### src/rtl/apb_master_if.sv
// apb_master_if: command/response and APB requester bundle for apb_master
interface apb_master_if #(
  parameter int ADDR_WIDTH = 8,
  parameter int DATA_WIDTH = 32
);
  logic                  cmd_valid;
  logic                  cmd_ready;
  logic                  cmd_write;
  logic [ADDR_WIDTH-1:0] cmd_addr;
  logic [DATA_WIDTH-1:0] cmd_wdata;
  logic                  rsp_valid;
  logic                  rsp_ready;
  logic [DATA_WIDTH-1:0] rsp_rdata;
  logic                  rsp_timeout;
  logic                  PSEL;
  logic                  PENABLE;
  logic                  PWRITE;
  logic [ADDR_WIDTH-1:0] PADDR;
  logic [DATA_WIDTH-1:0] PWDATA;
  logic [DATA_WIDTH-1:0] PRDATA;
  logic                  PREADY;
  modport master (
    input  cmd_valid, cmd_write, cmd_addr, cmd_wdata, rsp_ready, PRDATA, PREADY,
    output cmd_ready, rsp_valid, rsp_rdata, rsp_timeout, PSEL, PENABLE, PWRITE, PADDR, PWDATA
  );
  modport slave (
    output cmd_valid, cmd_write, cmd_addr, cmd_wdata, rsp_ready, PRDATA, PREADY,
    input  cmd_ready, rsp_valid, rsp_rdata, rsp_timeout, PSEL, PENABLE, PWRITE, PADDR, PWDATA
  );
endinterface

### src/rtl/apb_master.sv
// apb_master: single-outstanding APB requester with wait-state timeout
module apb_master #(
  parameter int ADDR_WIDTH = 8,
  parameter int DATA_WIDTH = 32,
  parameter int TIMEOUT    = 16
) (
  input logic         PCLK,
  input logic         PRESETn,
  apb_master_if.master bus
);
  typedef enum logic [1:0] {IDLE, SETUP, ACCESS, RESP} state_t;
  localparam int CW = $clog2(TIMEOUT) + 1;
  state_t                r_state, w_next;
  logic [CW-1:0]         r_cnt;
  logic                  r_pwrite;
  logic [ADDR_WIDTH-1:0] r_paddr;
  logic [DATA_WIDTH-1:0] r_pwdata;
  logic [DATA_WIDTH-1:0] r_rdata;
  logic                  r_timeout;
  logic                  w_done;
  // counter stops at TIMEOUT-1, where the abort fires, so it never wraps
  assign w_done = bus.PREADY || (r_cnt == CW'(TIMEOUT - 1));
  always_comb begin
    w_next = r_state;
    unique case (r_state)
      IDLE:   w_next = bus.cmd_valid ? SETUP : IDLE;
      SETUP:  w_next = ACCESS;
      ACCESS: w_next = w_done ? RESP : ACCESS;
      RESP:   w_next = bus.rsp_ready ? IDLE : RESP;
    endcase
  end
  always_ff @(posedge PCLK or negedge PRESETn) begin
    if (!PRESETn) begin
      r_state   <= IDLE;
      r_cnt     <= '0;
      r_pwrite  <= 1'b0;
      r_paddr   <= '0;
      r_pwdata  <= '0;
      r_rdata   <= '0;
      r_timeout <= 1'b0;
    end else begin
      r_state <= w_next;
      if (r_state == IDLE && bus.cmd_valid) begin
        r_pwrite <= bus.cmd_write;
        r_paddr  <= bus.cmd_addr;
        r_pwdata <= bus.cmd_wdata;
      end
      if (r_state == SETUP)
        r_cnt <= '0;
      else if (r_state == ACCESS && !w_done)
        r_cnt <= r_cnt + 1'b1;
      if (r_state == ACCESS && w_done) begin
        r_rdata   <= (bus.PREADY && !r_pwrite) ? bus.PRDATA : '0;
        r_timeout <= !bus.PREADY;
      end
    end
  end
  assign bus.cmd_ready   = r_state == IDLE;
  assign bus.rsp_valid   = r_state == RESP;
  assign bus.PSEL        = r_state == SETUP || r_state == ACCESS;
  assign bus.PENABLE     = r_state == ACCESS;
  assign bus.PWRITE      = r_pwrite;
  assign bus.PADDR       = r_paddr;
  assign bus.PWDATA      = r_pwdata;
  assign bus.rsp_rdata   = r_rdata;
  assign bus.rsp_timeout = r_timeout;
endmodule

### src/flat_wrapper.sv
// flat-port wrapper written by rule: the top's interface ports become plain ports
module apb_master_flat 
#(
  parameter int ADDR_WIDTH = 8,
  parameter int DATA_WIDTH = 32,
  parameter int TIMEOUT    = 16
)
  (PCLK, PRESETn, bus_cmd_valid, bus_cmd_write, bus_cmd_addr, bus_cmd_wdata, bus_rsp_ready, bus_PRDATA, bus_PREADY, bus_cmd_ready, bus_rsp_valid, bus_rsp_rdata, bus_rsp_timeout, bus_PSEL, bus_PENABLE, bus_PWRITE, bus_PADDR, bus_PWDATA);
  apb_master_if #(.ADDR_WIDTH(ADDR_WIDTH), .DATA_WIDTH(DATA_WIDTH)) bus_i ();
  input logic PCLK;
  input logic PRESETn;
  input wire logic [$bits(bus_i.cmd_valid)-1:0] bus_cmd_valid;
  input wire logic [$bits(bus_i.cmd_write)-1:0] bus_cmd_write;
  input wire logic [$bits(bus_i.cmd_addr)-1:0] bus_cmd_addr;
  input wire logic [$bits(bus_i.cmd_wdata)-1:0] bus_cmd_wdata;
  input wire logic [$bits(bus_i.rsp_ready)-1:0] bus_rsp_ready;
  input wire logic [$bits(bus_i.PRDATA)-1:0] bus_PRDATA;
  input wire logic [$bits(bus_i.PREADY)-1:0] bus_PREADY;
  output wire logic [$bits(bus_i.cmd_ready)-1:0] bus_cmd_ready;
  output wire logic [$bits(bus_i.rsp_valid)-1:0] bus_rsp_valid;
  output wire logic [$bits(bus_i.rsp_rdata)-1:0] bus_rsp_rdata;
  output wire logic [$bits(bus_i.rsp_timeout)-1:0] bus_rsp_timeout;
  output wire logic [$bits(bus_i.PSEL)-1:0] bus_PSEL;
  output wire logic [$bits(bus_i.PENABLE)-1:0] bus_PENABLE;
  output wire logic [$bits(bus_i.PWRITE)-1:0] bus_PWRITE;
  output wire logic [$bits(bus_i.PADDR)-1:0] bus_PADDR;
  output wire logic [$bits(bus_i.PWDATA)-1:0] bus_PWDATA;
  assign bus_i.cmd_valid = bus_cmd_valid;
  assign bus_i.cmd_write = bus_cmd_write;
  assign bus_i.cmd_addr = bus_cmd_addr;
  assign bus_i.cmd_wdata = bus_cmd_wdata;
  assign bus_i.rsp_ready = bus_rsp_ready;
  assign bus_i.PRDATA = bus_PRDATA;
  assign bus_i.PREADY = bus_PREADY;
  assign bus_cmd_ready = bus_i.cmd_ready;
  assign bus_rsp_valid = bus_i.rsp_valid;
  assign bus_rsp_rdata = bus_i.rsp_rdata;
  assign bus_rsp_timeout = bus_i.rsp_timeout;
  assign bus_PSEL = bus_i.PSEL;
  assign bus_PENABLE = bus_i.PENABLE;
  assign bus_PWRITE = bus_i.PWRITE;
  assign bus_PADDR = bus_i.PADDR;
  assign bus_PWDATA = bus_i.PWDATA;
  apb_master #(.ADDR_WIDTH(ADDR_WIDTH), .DATA_WIDTH(DATA_WIDTH), .TIMEOUT(TIMEOUT)) u_core (.PCLK(PCLK), .PRESETn(PRESETn), .bus(bus_i));
endmodule
### config.mk
export PLATFORM = asap7
export DESIGN_NAME = apb_master_flat
export DESIGN_NICKNAME = d
export VERILOG_FILES = /design/src/rtl/apb_master_if.sv /design/src/rtl/apb_master.sv /design/src/flat_wrapper.sv
export SDC_FILE = /design/constraint.sdc
export NUM_CORES = 1
export LEC_CHECK = 0
export ABC_CLOCK_PERIOD_IN_PS = 430
export BUFFER_PORTS_ARGS = -buffer_cell BUFx2_ASAP7_75t_R
export CORE_UTILIZATION = 39
export CORNER = WC
export CTS_BUF_LIST = BUFx4_ASAP7_75t_R BUFx8_ASAP7_75t_R BUFx16f_ASAP7_75t_R
export DETAILED_ROUTE_END_ITERATION = 10
export GPL_TIMING_DRIVEN = 0
export PLACE_DENSITY = 0.7
export SLEW_MARGIN = 20
export SYNTH_ARGS = -nofsm -noshare
export SYNTH_HDL_FRONTEND = slang
export SYNTH_SLANG_ARGS = --single-unit
### constraint.sdc
# times in ps, capacitances in fF
create_clock -name PCLK -period 430 [get_ports PCLK]
set_clock_uncertainty 5 [all_clocks]
set_input_delay 0 -clock PCLK [delete_from_list [all_inputs] [get_ports PCLK]]
set_output_delay 0 -clock PCLK [all_outputs]
set_load 1 [all_outputs]
==> results of run 1 <==
cells by family (layout without fill, tap and decap cells):
family | Yosys count | in the layout
AO/OA/AOI/OAI | 88 | 88
other | 1 | 81
buffers and inverters | 101 | 518
AND/OR/NAND/NOR | 58 | 58
XOR/XNOR | 2 | 2
flip-flops | 81 | 81
Yosys cell counts, drive strengths merged:
master,count
OR4,6
BUF,21
OA21,1
DFFASRHQN,81
AO22,32
OA211,1
NOR3,2
AOI21,2
XOR2,1
AOI22,1
INV,80
NOR2,42
AND3,3
AO21,44
XNOR2,1
AO32,2
TIEHI,1
OR3,3
NAND2,1
AND2,1
OAI21,5
worst min-delay path, cell delays in order:
cell and delay (ps):
BUFx2 23, BUFx2 26, BUFx2 26, AO21x1 29, BUFx2 26
final cells by class:
cell class                      count  area share
Sequential cell                    81       0.342
Tie cell                           81      0.0394
Timing Repair Buffer              401       0.331
Clock buffer                       11      0.0133
Tap cell                           84      0.0273
Buffer                             21      0.0279
Inverter                           80      0.0404
Multi-Input combinational cell    148       0.175
Clock inverter                      5     0.00406
through the flow:
stage          hold slack (ps)  utilization  std cells  setup slack (ps)
2_1_floorplan            -33.2            -        411              70.2
3_3_place_gp              17.2        0.533        650              38.5
3_5_place_dp              11.6        0.538        652              32.8
4_1_cts                  -74.2        0.625        802              5.13
5_1_grt                 -0.328        0.686        912            -0.514
6_report                  6.19        0.686        912              10.8
placed cells by master (no fill, tap or decap), drive strengths merged:
master and count:
AND2 1, OAI21 5, OA21 1, TIEHI 81, AO21 44, BUF 433, AOI21 2, XNOR2 1
AOI22 1, OR3 3, NOR3 2, NOR2 42, AND3 3, OA211 1, DFFASRHQN 81, NAND2 1
OR4 6, AO32 2, INV 85, XOR2 1, AO22 32
registers in the layout (all words and copies together) (netlist names):
signal	flops
u_core.bus.PADDR	8
u_core.bus.PWDATA	32
u_core.bus.PWRITE	1
u_core.bus.rsp_rdata	32
u_core.bus.rsp_timeout	1
u_core.r_cnt	5
u_core.r_state	2
how the worst max path moves through the flow:
stage                                     start                                   end  slack (ps)  depth (start not counted)
floorplan           u_core.r_cnt[0]$_DFFE_PN0P_   u_core.bus.rsp_rdata[0]$_DFFE_PN0P_          70                          5
global placement    u_core.r_cnt[0]$_DFFE_PN0P_  u_core.bus.rsp_rdata[31]$_DFFE_PN0P_          39                          5
detailed placement  u_core.r_cnt[0]$_DFFE_PN0P_   u_core.bus.rsp_rdata[8]$_DFFE_PN0P_          33                          5
CTS                 u_core.r_cnt[0]$_DFFE_PN0P_  u_core.bus.rsp_rdata[27]$_DFFE_PN0P_           5                          6
global route        u_core.r_cnt[0]$_DFFE_PN0P_  u_core.bus.rsp_rdata[19]$_DFFE_PN0P_        -0.5                          6
finish              u_core.r_cnt[0]$_DFFE_PN0P_  u_core.bus.rsp_rdata[19]$_DFFE_PN0P_          11                          6
where the power goes:
group	total [W]	leakage, nW	internal [W]	switching, W
combinational	0.000479	716	0.000279	0.000199
sequential	0.000322	182	0.000275	0.0000466
clock	0.000101	25.1	0.0000423	0.0000582
layer usage:
metal / vias to the layer above / GRT usage / wire [um]
M3: 320 / 0.183 / 740
M1: 1943 / - / -
M2: 2639 / 0.177 / 460
M5: 0 / 0.0457 / 91
M4: 106 / 0.0289 / 135
M7: - / 0 / 0
M6: 0 / 0 / 0
timing repair:
action                                 4_1_cts  5_1_grt
endpoints found under the hold margin      160       48
setup buffers                                0        2
setup endpoints to repair                    0       11
hold buffers                               134      108
==> metrics.md, run 1 <==
| Metric | Value |
|---|---|
| Synth top area share | 0.584 |
| Setup Total Neg Slack | 0 ps |
| Worst R2R End | u_core.bus.rsp_rdata[19]$_DFFE_PN0P_ |
| CTS root buf | BUFx4 |
| CTS clock-pin slew for the worst setup and hold paths | 36 ps |
| Drt pass-1 iters | 4 |
| Number of vias per cell | 5.49 |
| CTS tree | done |
| PostCTS Resize Cnt | 0 |
| Seq/Total Area, Yosys | 0.584 |
| Vias | 5,008 |
| WHS Endpoint | u_core.bus.PWDATA[23]$_DFFE_PN0P_ |
| CP top delay family | flip-flops |
| Area of the multi-input gates | 15.7 um^2 |
| Cell mode on critical path | BUFx2 |
| Worst-Skew Late Latency | 93 ps |
| Final Cycle Share | 0.975 |
| Num ports | 156 |
| WL/cell | 1.57 um |
| Adder-Cell Fraction of Synth Area | 0 |
| Mean Syn Cell Area | 0.159 um^2 |
| Largest net degree at the start of global routing | 32 |
| Remaining antenna violation count | 0 |
| Post-DP Area | 70.5 um^2 |
| Tot Pwr | 0.000901 W |
| Worst vdd ir | 4.11 mV |
| RR Startpoint | u_core.r_cnt[0]$_DFFE_PN0P_ |
| Worst Tran Pin Value | 195 ps |
| Crit-path max FO | 10 |
| Cell taking the most area after synthesis | DFFASRHQNx1 |
| Worst hold start | bus_cmd_wdata[23] |
| Mapped Area | 52.6 um^2 |
| Number of CTS-inserted buffers | 9 |
| Hold WC Path Type | primary input to flop |
| Crit path max-delay cell type | DFFASRHQNx1 |
| PortBufs | 155 |
| Worst r2r path cells | 6 |
| Hold-critical path depth | 5 |
| Setup crit end kind | flop |
| CP Class | flop to flop |
| Total Routing Usage GR | 0.0883 |
| # fillers | 614 |
| CP Launch Type | flop |
| Status | complete, no violations |
| Register-to-register setup slack | 11 ps |
| Leak | 924 nW |
| Fmax | 2390 MHz |
| Design Area, Final | 89.9 um^2 |
| Simple-gate share of the synthesized area | 0.104 |
| Initial core utilization | 0.401 |
| Fin crit period | 419 ps |
| Critical Path RT | 490 ps |
| Final hold violation count | 0 |
| Xor/xnor share of the synthesized area | 0.00610 |
| H-tree levels | 3 |
| CP bufs+invs | 2 |
| Critical path arrival | 479 ps |
| Main combinational cell family by area after synthesis | compound AO/OA/AOI/OAI gates |
| Die Span Y | 13.6 um |
| Post-synthesis register bit count | 81 |
| Max clock buf depth | 2 |
| Max_cap viols | 0 |
| Share of layout cells above drive strength 1 | 0.576 |
| Compound-Gate Fraction of Synth Area | 0.188 |
| Post-detail-place hpwl | 928 um |
| Final Setup Violations | 0 |
| Sequential cell area | 30.7 um^2 |
| Synth Warn # | 1 |
| Max-slew violations | 0 |
| Vias in the first global route | 4,497 |
| # diodes | 0 |
| PD cells | 10,000 nW/um^2 |
| RePlAce Congestion | 0.574 |
| Routed WL | 1.43 mm |
| Cell count after synthesis | 331 |
| Library cells used by synthesis | 29 |
| # DRC | 0 |
| Core Area | 131 um^2 |
| Global route overflow | 0 |
| CP max stage delay | 116 ps |
| Worst-path cell chain | NOR3x1 -> AND3x1 -> OAI21x1 -> BUFx2 -> AO22x2 -> BUFx2 |
| First-pass GRT wire length | 2.07 mm |
| P&R area growth vs syn | 70.9% |
| Final net count | 901 |
| Die W | 13.6 um |
| Total die area | 185 um^2 |
| Ranking of synthesized cells by area | DFFASRHQNx1 (58%), AO22x2 (8.3%), AO21x1 (7.3%) |
| Slew margin rel. | 0.390 |
| Row count | 42 |
| First DRT Iteration DRCs | 88 |
| Clock sink count | 81 |
Power figures use the tool's default switching activity.
==> run 2, diff against run 1 <==
--- a/config.mk
+++ b/config.mk
@@ -7,12 +7,13 @@
 export LEC_CHECK = 0
 export ABC_CLOCK_PERIOD_IN_PS = 430
 export BUFFER_PORTS_ARGS = -buffer_cell BUFx2_ASAP7_75t_R
-export CORE_UTILIZATION = 39
+export CORE_MARGIN = 3
+export CORE_UTILIZATION = 51
 export CORNER = WC
 export CTS_BUF_LIST = BUFx4_ASAP7_75t_R BUFx8_ASAP7_75t_R BUFx16f_ASAP7_75t_R
 export DETAILED_ROUTE_END_ITERATION = 10
 export GPL_TIMING_DRIVEN = 0
-export PLACE_DENSITY = 0.7
+export PLACE_DENSITY = 0.86
 export SLEW_MARGIN = 20
 export SYNTH_ARGS = -nofsm -noshare
 export SYNTH_HDL_FRONTEND = slang
==> metrics.md, run 2 (same netlist as run 1, synthesis figures left out) <==
| Metric | Value |
|---|---|
| Routed WL | 1.99 mm |
| Most frequent cells in the layout | BUFx2 (400), DFFASRHQNx1 (81), TIEHIx1 (81), INVx1 (78), AO21x1 (44) |
| Final Cycle Share | 1.01 |
| Largest net degree at the start of global routing | 30 |
| Final net count | 891 |
| Vias | 5,254 |
| Number of CTS-inserted buffers | 9 |
| CTS tree | done |
| CTS clock-pin slew for the worst setup and hold paths | 40 ps |
| PostCTS Resize Cnt | 0 |
| Failing checks | setup timing |
| Number of cells in the finished layout apart from fillers | 890 |
| P&R area growth vs syn | 68.8% |
| Clock sink count | 81 |
| Vias in the first global route | 4,495 |
| Worst Tran Pin Value | 168 ps |
| Max clock buf depth | 2 |
| Most common cell after layout, fill and taps aside | BUFx2 |
| Worst vdd ir | 5.45 mV |
| WL/cell | 2.24 um |
| Final Setup Violations | 2 |
| Post-DP Area | 70.2 um^2 |
| Row count | 36 |
| Status | complete, but fails checks |
| Crit path max-delay cell type | DFFASRHQNx1 |
| CP top delay family | flip-flops |
| Core Area | 98.2 um^2 |
| Initial core utilization | 0.536 |
| Leak | 918 nW |
| # DRC | 0 |
| Final Util | 0.904 |
| CP bufs+invs | 2 |
| Setup crit end kind | flop |
| Worst setup slack after layout | -4.01 ps |
| PortBufs | 155 |
| Final hold violation count | 0 |
| Remaining antenna violation count | 0 |
| Placed cells | 640 |
| Hold WC Path Type | primary input to flop |
| CP Class | flop to flop |
| Cell mode on critical path | BUFx2 |
| Worst-Skew Late Latency | 93 ps |
| Fmax | 2300 MHz |
| Max_cap viols | 0 |
| Die W | 16.2 um |
| Design Area, Final | 88.8 um^2 |
| First DRT Iteration DRCs | 129 |
| # fillers | 328 |
| # diodes | 0 |
| Slew margin rel. | 0.475 |
| CP max stage delay | 122 ps |
| Critical Path RT | 490 ps |
| Total Routing Usage GR | 0.0755 |
| Share of layout cells above drive strength 1 | 0.571 |
| RePlAce Congestion | 0.542 |
| Num ports | 156 |
| Drt pass-1 iters | 4 |
| Global route overflow | 0 |
| Worst-path cell chain | NOR3x1 -> AND3x1 -> OAI21x1 -> BUFx2 -> AO22x2 -> BUFx2 |
| Die Span Y | 16.2 um |
| Total die area | 261 um^2 |
| Number of vias per cell | 5.90 |
| PD cells | 10,600 nW/um^2 |
| Fin crit period | 434 ps |
| Max-slew violations | 0 |
| Post-detail-place hpwl | 1.25 mm |
| CTS root buf | BUFx4 |
| CP Launch Type | flop |
| First-pass GRT wire length | 2.49 mm |
| Crit-path max FO | 10 |
| Critical path arrival | 494 ps |
| H-tree levels | 3 |
## run 2: path summary, 6_finish.rpt
kind	startpoint	to	slack, ps	depth (start not counted)
max	u_core.r_cnt[1]$_DFFE_PN0P_	u_core.bus.rsp_rdata[23]$_DFFE_PN0P_	-4	6
min reg2reg	u_core.bus.rsp_timeout$_DFFE_PN0P_	u_core.bus.rsp_timeout$_DFFE_PN0P_	83	1
max in group asynchronous	PRESETn	u_core.bus.PWDATA[12]$_DFFE_PN0P_	316	6
min in group asynchronous	PRESETn	u_core.bus.rsp_rdata[5]$_DFFE_PN0P_	19	6
max reg2reg	u_core.r_cnt[1]$_DFFE_PN0P_	u_core.bus.rsp_rdata[23]$_DFFE_PN0P_	-4	6
min	bus_PREADY	u_core.bus.rsp_timeout$_DFFE_PN0P_	4	5
## run 2: what timing repair did
action,4_1_cts,5_1_grt
hold endpoints to repair,160,38
setup buffers,0,3
setup endpoints to repair,0,17
hold buffers,132,99
## run 2: worst register-to-register path: stages, from the launching register on
cell,delay [ps]
DFFASRHQNx1,122
NOR3x1,39
AND3x1,55
OAI21x1,47
BUFx2,65
AO22x2,45
BUFx2,29
## run 2: layout make-up
cell class | instances | area, um^2 | area share
sequential | 81 | 30.7 | 0.346
timing repair buffer | 391 | 29.0 | 0.327
multi-input combinational | 148 | 15.7 | 0.177
inverter | 80 | 3.63 | 0.0409
tie | 81 | 3.54 | 0.0399
buffer | 21 | 2.51 | 0.0283
tap | 72 | 2.10 | 0.0237
clock buffer | 10 | 1.02 | 0.0115
clock inverter | 6 | 0.525 | 0.00591
## run 2: power by group
| part | switching (W) | total [W] | internal [W] |
|---|---|---|---|
| clock | 0.0000632 | 0.000102 | 0.0000387 |
| sequential | 0.0000493 | 0.000325 | 0.000275 |
| combinational | 0.000222 | 0.000510 | 0.000288 |
## run 2: routing by layer
| metal | global-route usage | wire (um) |
|---|---|---|
| M2 | 0.133 | 536 |
| M4 | 0.0411 | 282 |
| M6 | 0 | 0 |
| M7 | 0 | 0 |
| M3 | 0.150 | 1010 |
| M5 | 0.0472 | 166 |
## run 2: stage by stage
stage / total power, W / hold WS [ps] / setup slack (ps) / TNS (ps)
floorplan: 0.000570 / -33.2 / 70.2 / 0
global placement: 0.000701 / 16.5 / 42.8 / 0
detailed placement: 0.000711 / 17.0 / 36.2 / 0
CTS: 0.000870 / -71.3 / 6.47 / 0
global route: 0.000971 / 1.66 / -10.3 / -125
finish: 0.000937 / 3.80 / -4.01 / -4.69
==> run 3, diff against run 2 <==
--- a/config.mk
+++ b/config.mk
@@ -7,6 +7,7 @@
 export LEC_CHECK = 0
 export ABC_CLOCK_PERIOD_IN_PS = 430
 export BUFFER_PORTS_ARGS = -buffer_cell BUFx2_ASAP7_75t_R
+export CORE_ASPECT_RATIO = 0.5
 export CORE_MARGIN = 3
 export CORE_UTILIZATION = 51
 export CORNER = WC
==> metrics.md, run 3 (same netlist as run 1, synthesis figures left out) <==
| Metric | Value |
|---|---|
| Status | complete, but fails checks |
| Failing checks | hold timing, setup timing |
| P&R area growth vs syn | 67.9% |
| PD cells | 10,700 nW/um^2 |
| Total Routing Usage GR | 0.0728 |
| Num ports | 156 |
| Max-slew violations | 0 |
| Initial core utilization | 0.544 |
| CP Class | flop to flop |
| Leak | 918 nW |
| # diodes | 0 |
| Die Span Y | 13.2 um |
| Slew margin rel. | 0.594 |
| Final hold violation count | 3 |
| Worst R2R End | u_core.bus.rsp_rdata[0]$_DFFE_PN0P_ |
| CTS tree | done |
| Reg power frac | 0.346 |
| WL M4 | 322 um |
| PostCTS Resize Cnt | 0 |
| Clock share of power | 0.122 |
| Clock sink count | 81 |
| Wl on M2 | 540 um |
| H-tree levels | 3 |
| Routed WL | 2.17 mm |
| Number of cells in the finished layout apart from fillers | 865 |
| Setup crit end kind | flop |
| Vias | 5,493 |
| RePlAce Congestion | 0.553 |
| Most frequent cells in the layout | BUFx2 (397), DFFASRHQNx1 (81), TIEHIx1 (81), INVx1 (78), AO21x1 (44) |
| # fillers | 309 |
| Max clock buf depth | 2 |
| Row count | 25 |
| Register-to-register setup slack | -7 ps |
| PortBufs | 155 |
| Core Area | 96.6 um^2 |
| Fin crit period | 437 ps |
| Drt pass-1 iters | 4 |
| Number of vias per cell | 6.35 |
| Post-DP Area | 69.7 um^2 |
| Crit-path max FO | 10 |
| Total die area | 268 um^2 |
| Die W | 20.4 um |
| Fmax | 2290 MHz |
| Number of CTS-inserted buffers | 9 |
| Critical Path RT | 491 ps |
| Hold WC Path Type | primary input to async pin |
| Switching power total | 0.000339 W |
| CTS root buf | BUFx4 |
| Worst setup slack after layout | -7.29 ps |
| Comb power frac | 0.532 |
| Global route overflow | 0 |
| Design Area, Final | 88.3 um^2 |
| Placed cells | 619 |
| Worst vdd ir | 3.82 mV |
| WL/cell | 2.51 um |
| Hold slack | -0.658 ps |
| Post-detail-place hpwl | 1.18 mm |
| Worst Tran Pin Value | 130 ps |
| Final Cycle Share | 1.02 |
| CTS clock-pin slew for the worst setup and hold paths | 38 ps |
| Sw Ratio | 0.357 |
| Vias in the first global route | 4,395 |
| Worst r2r path cells | 6 |
| Most common cell after layout, fill and taps aside | BUFx2 |
| First-pass GRT wire length | 2.43 mm |
| CP Launch Type | flop |
| Final net count | 889 |
| Max_cap viols | 0 |
| Final Setup Violations | 15 |
| M3 routed WL | 1.13 mm |
| Internal power | 0.000608 W |
| Remaining antenna violation count | 0 |
| Largest net degree at the start of global routing | 31 |
| RR Startpoint | u_core.r_cnt[0]$_DFFE_PN0P_ |
| # DRC | 0 |
| Worst-Skew Late Latency | 96 ps |
| Setup Total Neg Slack | -42.2 ps |
| Critical path arrival | 498 ps |
| First DRT Iteration DRCs | 153 |
| Tot Pwr | 0.000948 W |
| Share of layout cells above drive strength 1 | 0.569 |
## run 3: cell count changes in the layout (fill, tap and decap cells not counted), sizes merged
cell | before | now
BUF | 422 | 423
INV | 86 | 82
## run 3: worst max-delay path by stage
stage                                 from                                    to  slack [ps]  cells after the start
2_1_floorplan  u_core.r_cnt[0]$_DFFE_PN0P_   u_core.bus.rsp_rdata[0]$_DFFE_PN0P_          70                      5
3_3_place_gp   u_core.r_cnt[0]$_DFFE_PN0P_  u_core.bus.rsp_rdata[21]$_DFFE_PN0P_          42                      5
3_5_place_dp   u_core.r_cnt[0]$_DFFE_PN0P_  u_core.bus.rsp_rdata[17]$_DFFE_PN0P_          36                      5
4_1_cts        u_core.r_cnt[0]$_DFFE_PN0P_   u_core.bus.rsp_rdata[1]$_DFFE_PN0P_           6                      6
5_1_grt        u_core.r_cnt[0]$_DFFE_PN0P_   u_core.bus.rsp_rdata[0]$_DFFE_PN0P_         -12                      6
6_report       u_core.r_cnt[0]$_DFFE_PN0P_   u_core.bus.rsp_rdata[0]$_DFFE_PN0P_          -7                      6
## run 3: power groups by stage
stage	Sequential [W]	Combinational [W]	Clock, W
finish	0.000328	0.000505	0.000115
global route	0.000331	0.000526	0.000119
CTS	0.000322	0.000444	0.000111
detailed placement	0.000326	0.000383	0
global placement	0.000325	0.000376	0
floorplan	0.000321	0.000249	0
## run 3: critical path, cell delays in order (launching register included)
cell	delay [ps]
DFFASRHQNx1	121
NOR3x1	49
AND3x1	56
OAI21x1	44
BUFx2	62
AO22x2	43
BUFx2	27
## run 3: cell type report
cell class                 instances  area, um^2  area share
buffer                            21        2.51      0.0284
clock buffer                      13        1.62      0.0183
clock inverter                     2       0.131     0.00149
inverter                          80        3.63      0.0411
multi-input combinational        148        15.7       0.178
sequential                        81        30.7       0.348
tap                               50        1.46      0.0165
tie                               81        3.54      0.0401
timing repair buffer             389        29.0       0.328
## run 3: per-layer routing
metal | vias to the layer above | track usage
M7 | - | 0
M6 | 0 | 0
M5 | 4 | 0.0423
M4 | 130 | 0.0491
M3 | 580 | 0.147
M2 | 2861 | 0.119
M1 | 1918 | -
## run 3: repair_timing
action                     4_1_cts  5_1_grt
hold buffers                   130       99
setup endpoints to repair        0       16
setup buffers                    0        2
hold endpoints to repair       139       38
## run 3: stage by stage
stage	hold WS, ps	setup slack, ps	utilization
floorplan	-33.2	70.2	-
global placement	17.0	41.9	0.713
detailed placement	-1.16	36.2	0.722
CTS	-70.9	6.48	0.838
global route	0.448	-11.8	0.914
finish	-0.658	-7.29	0.914
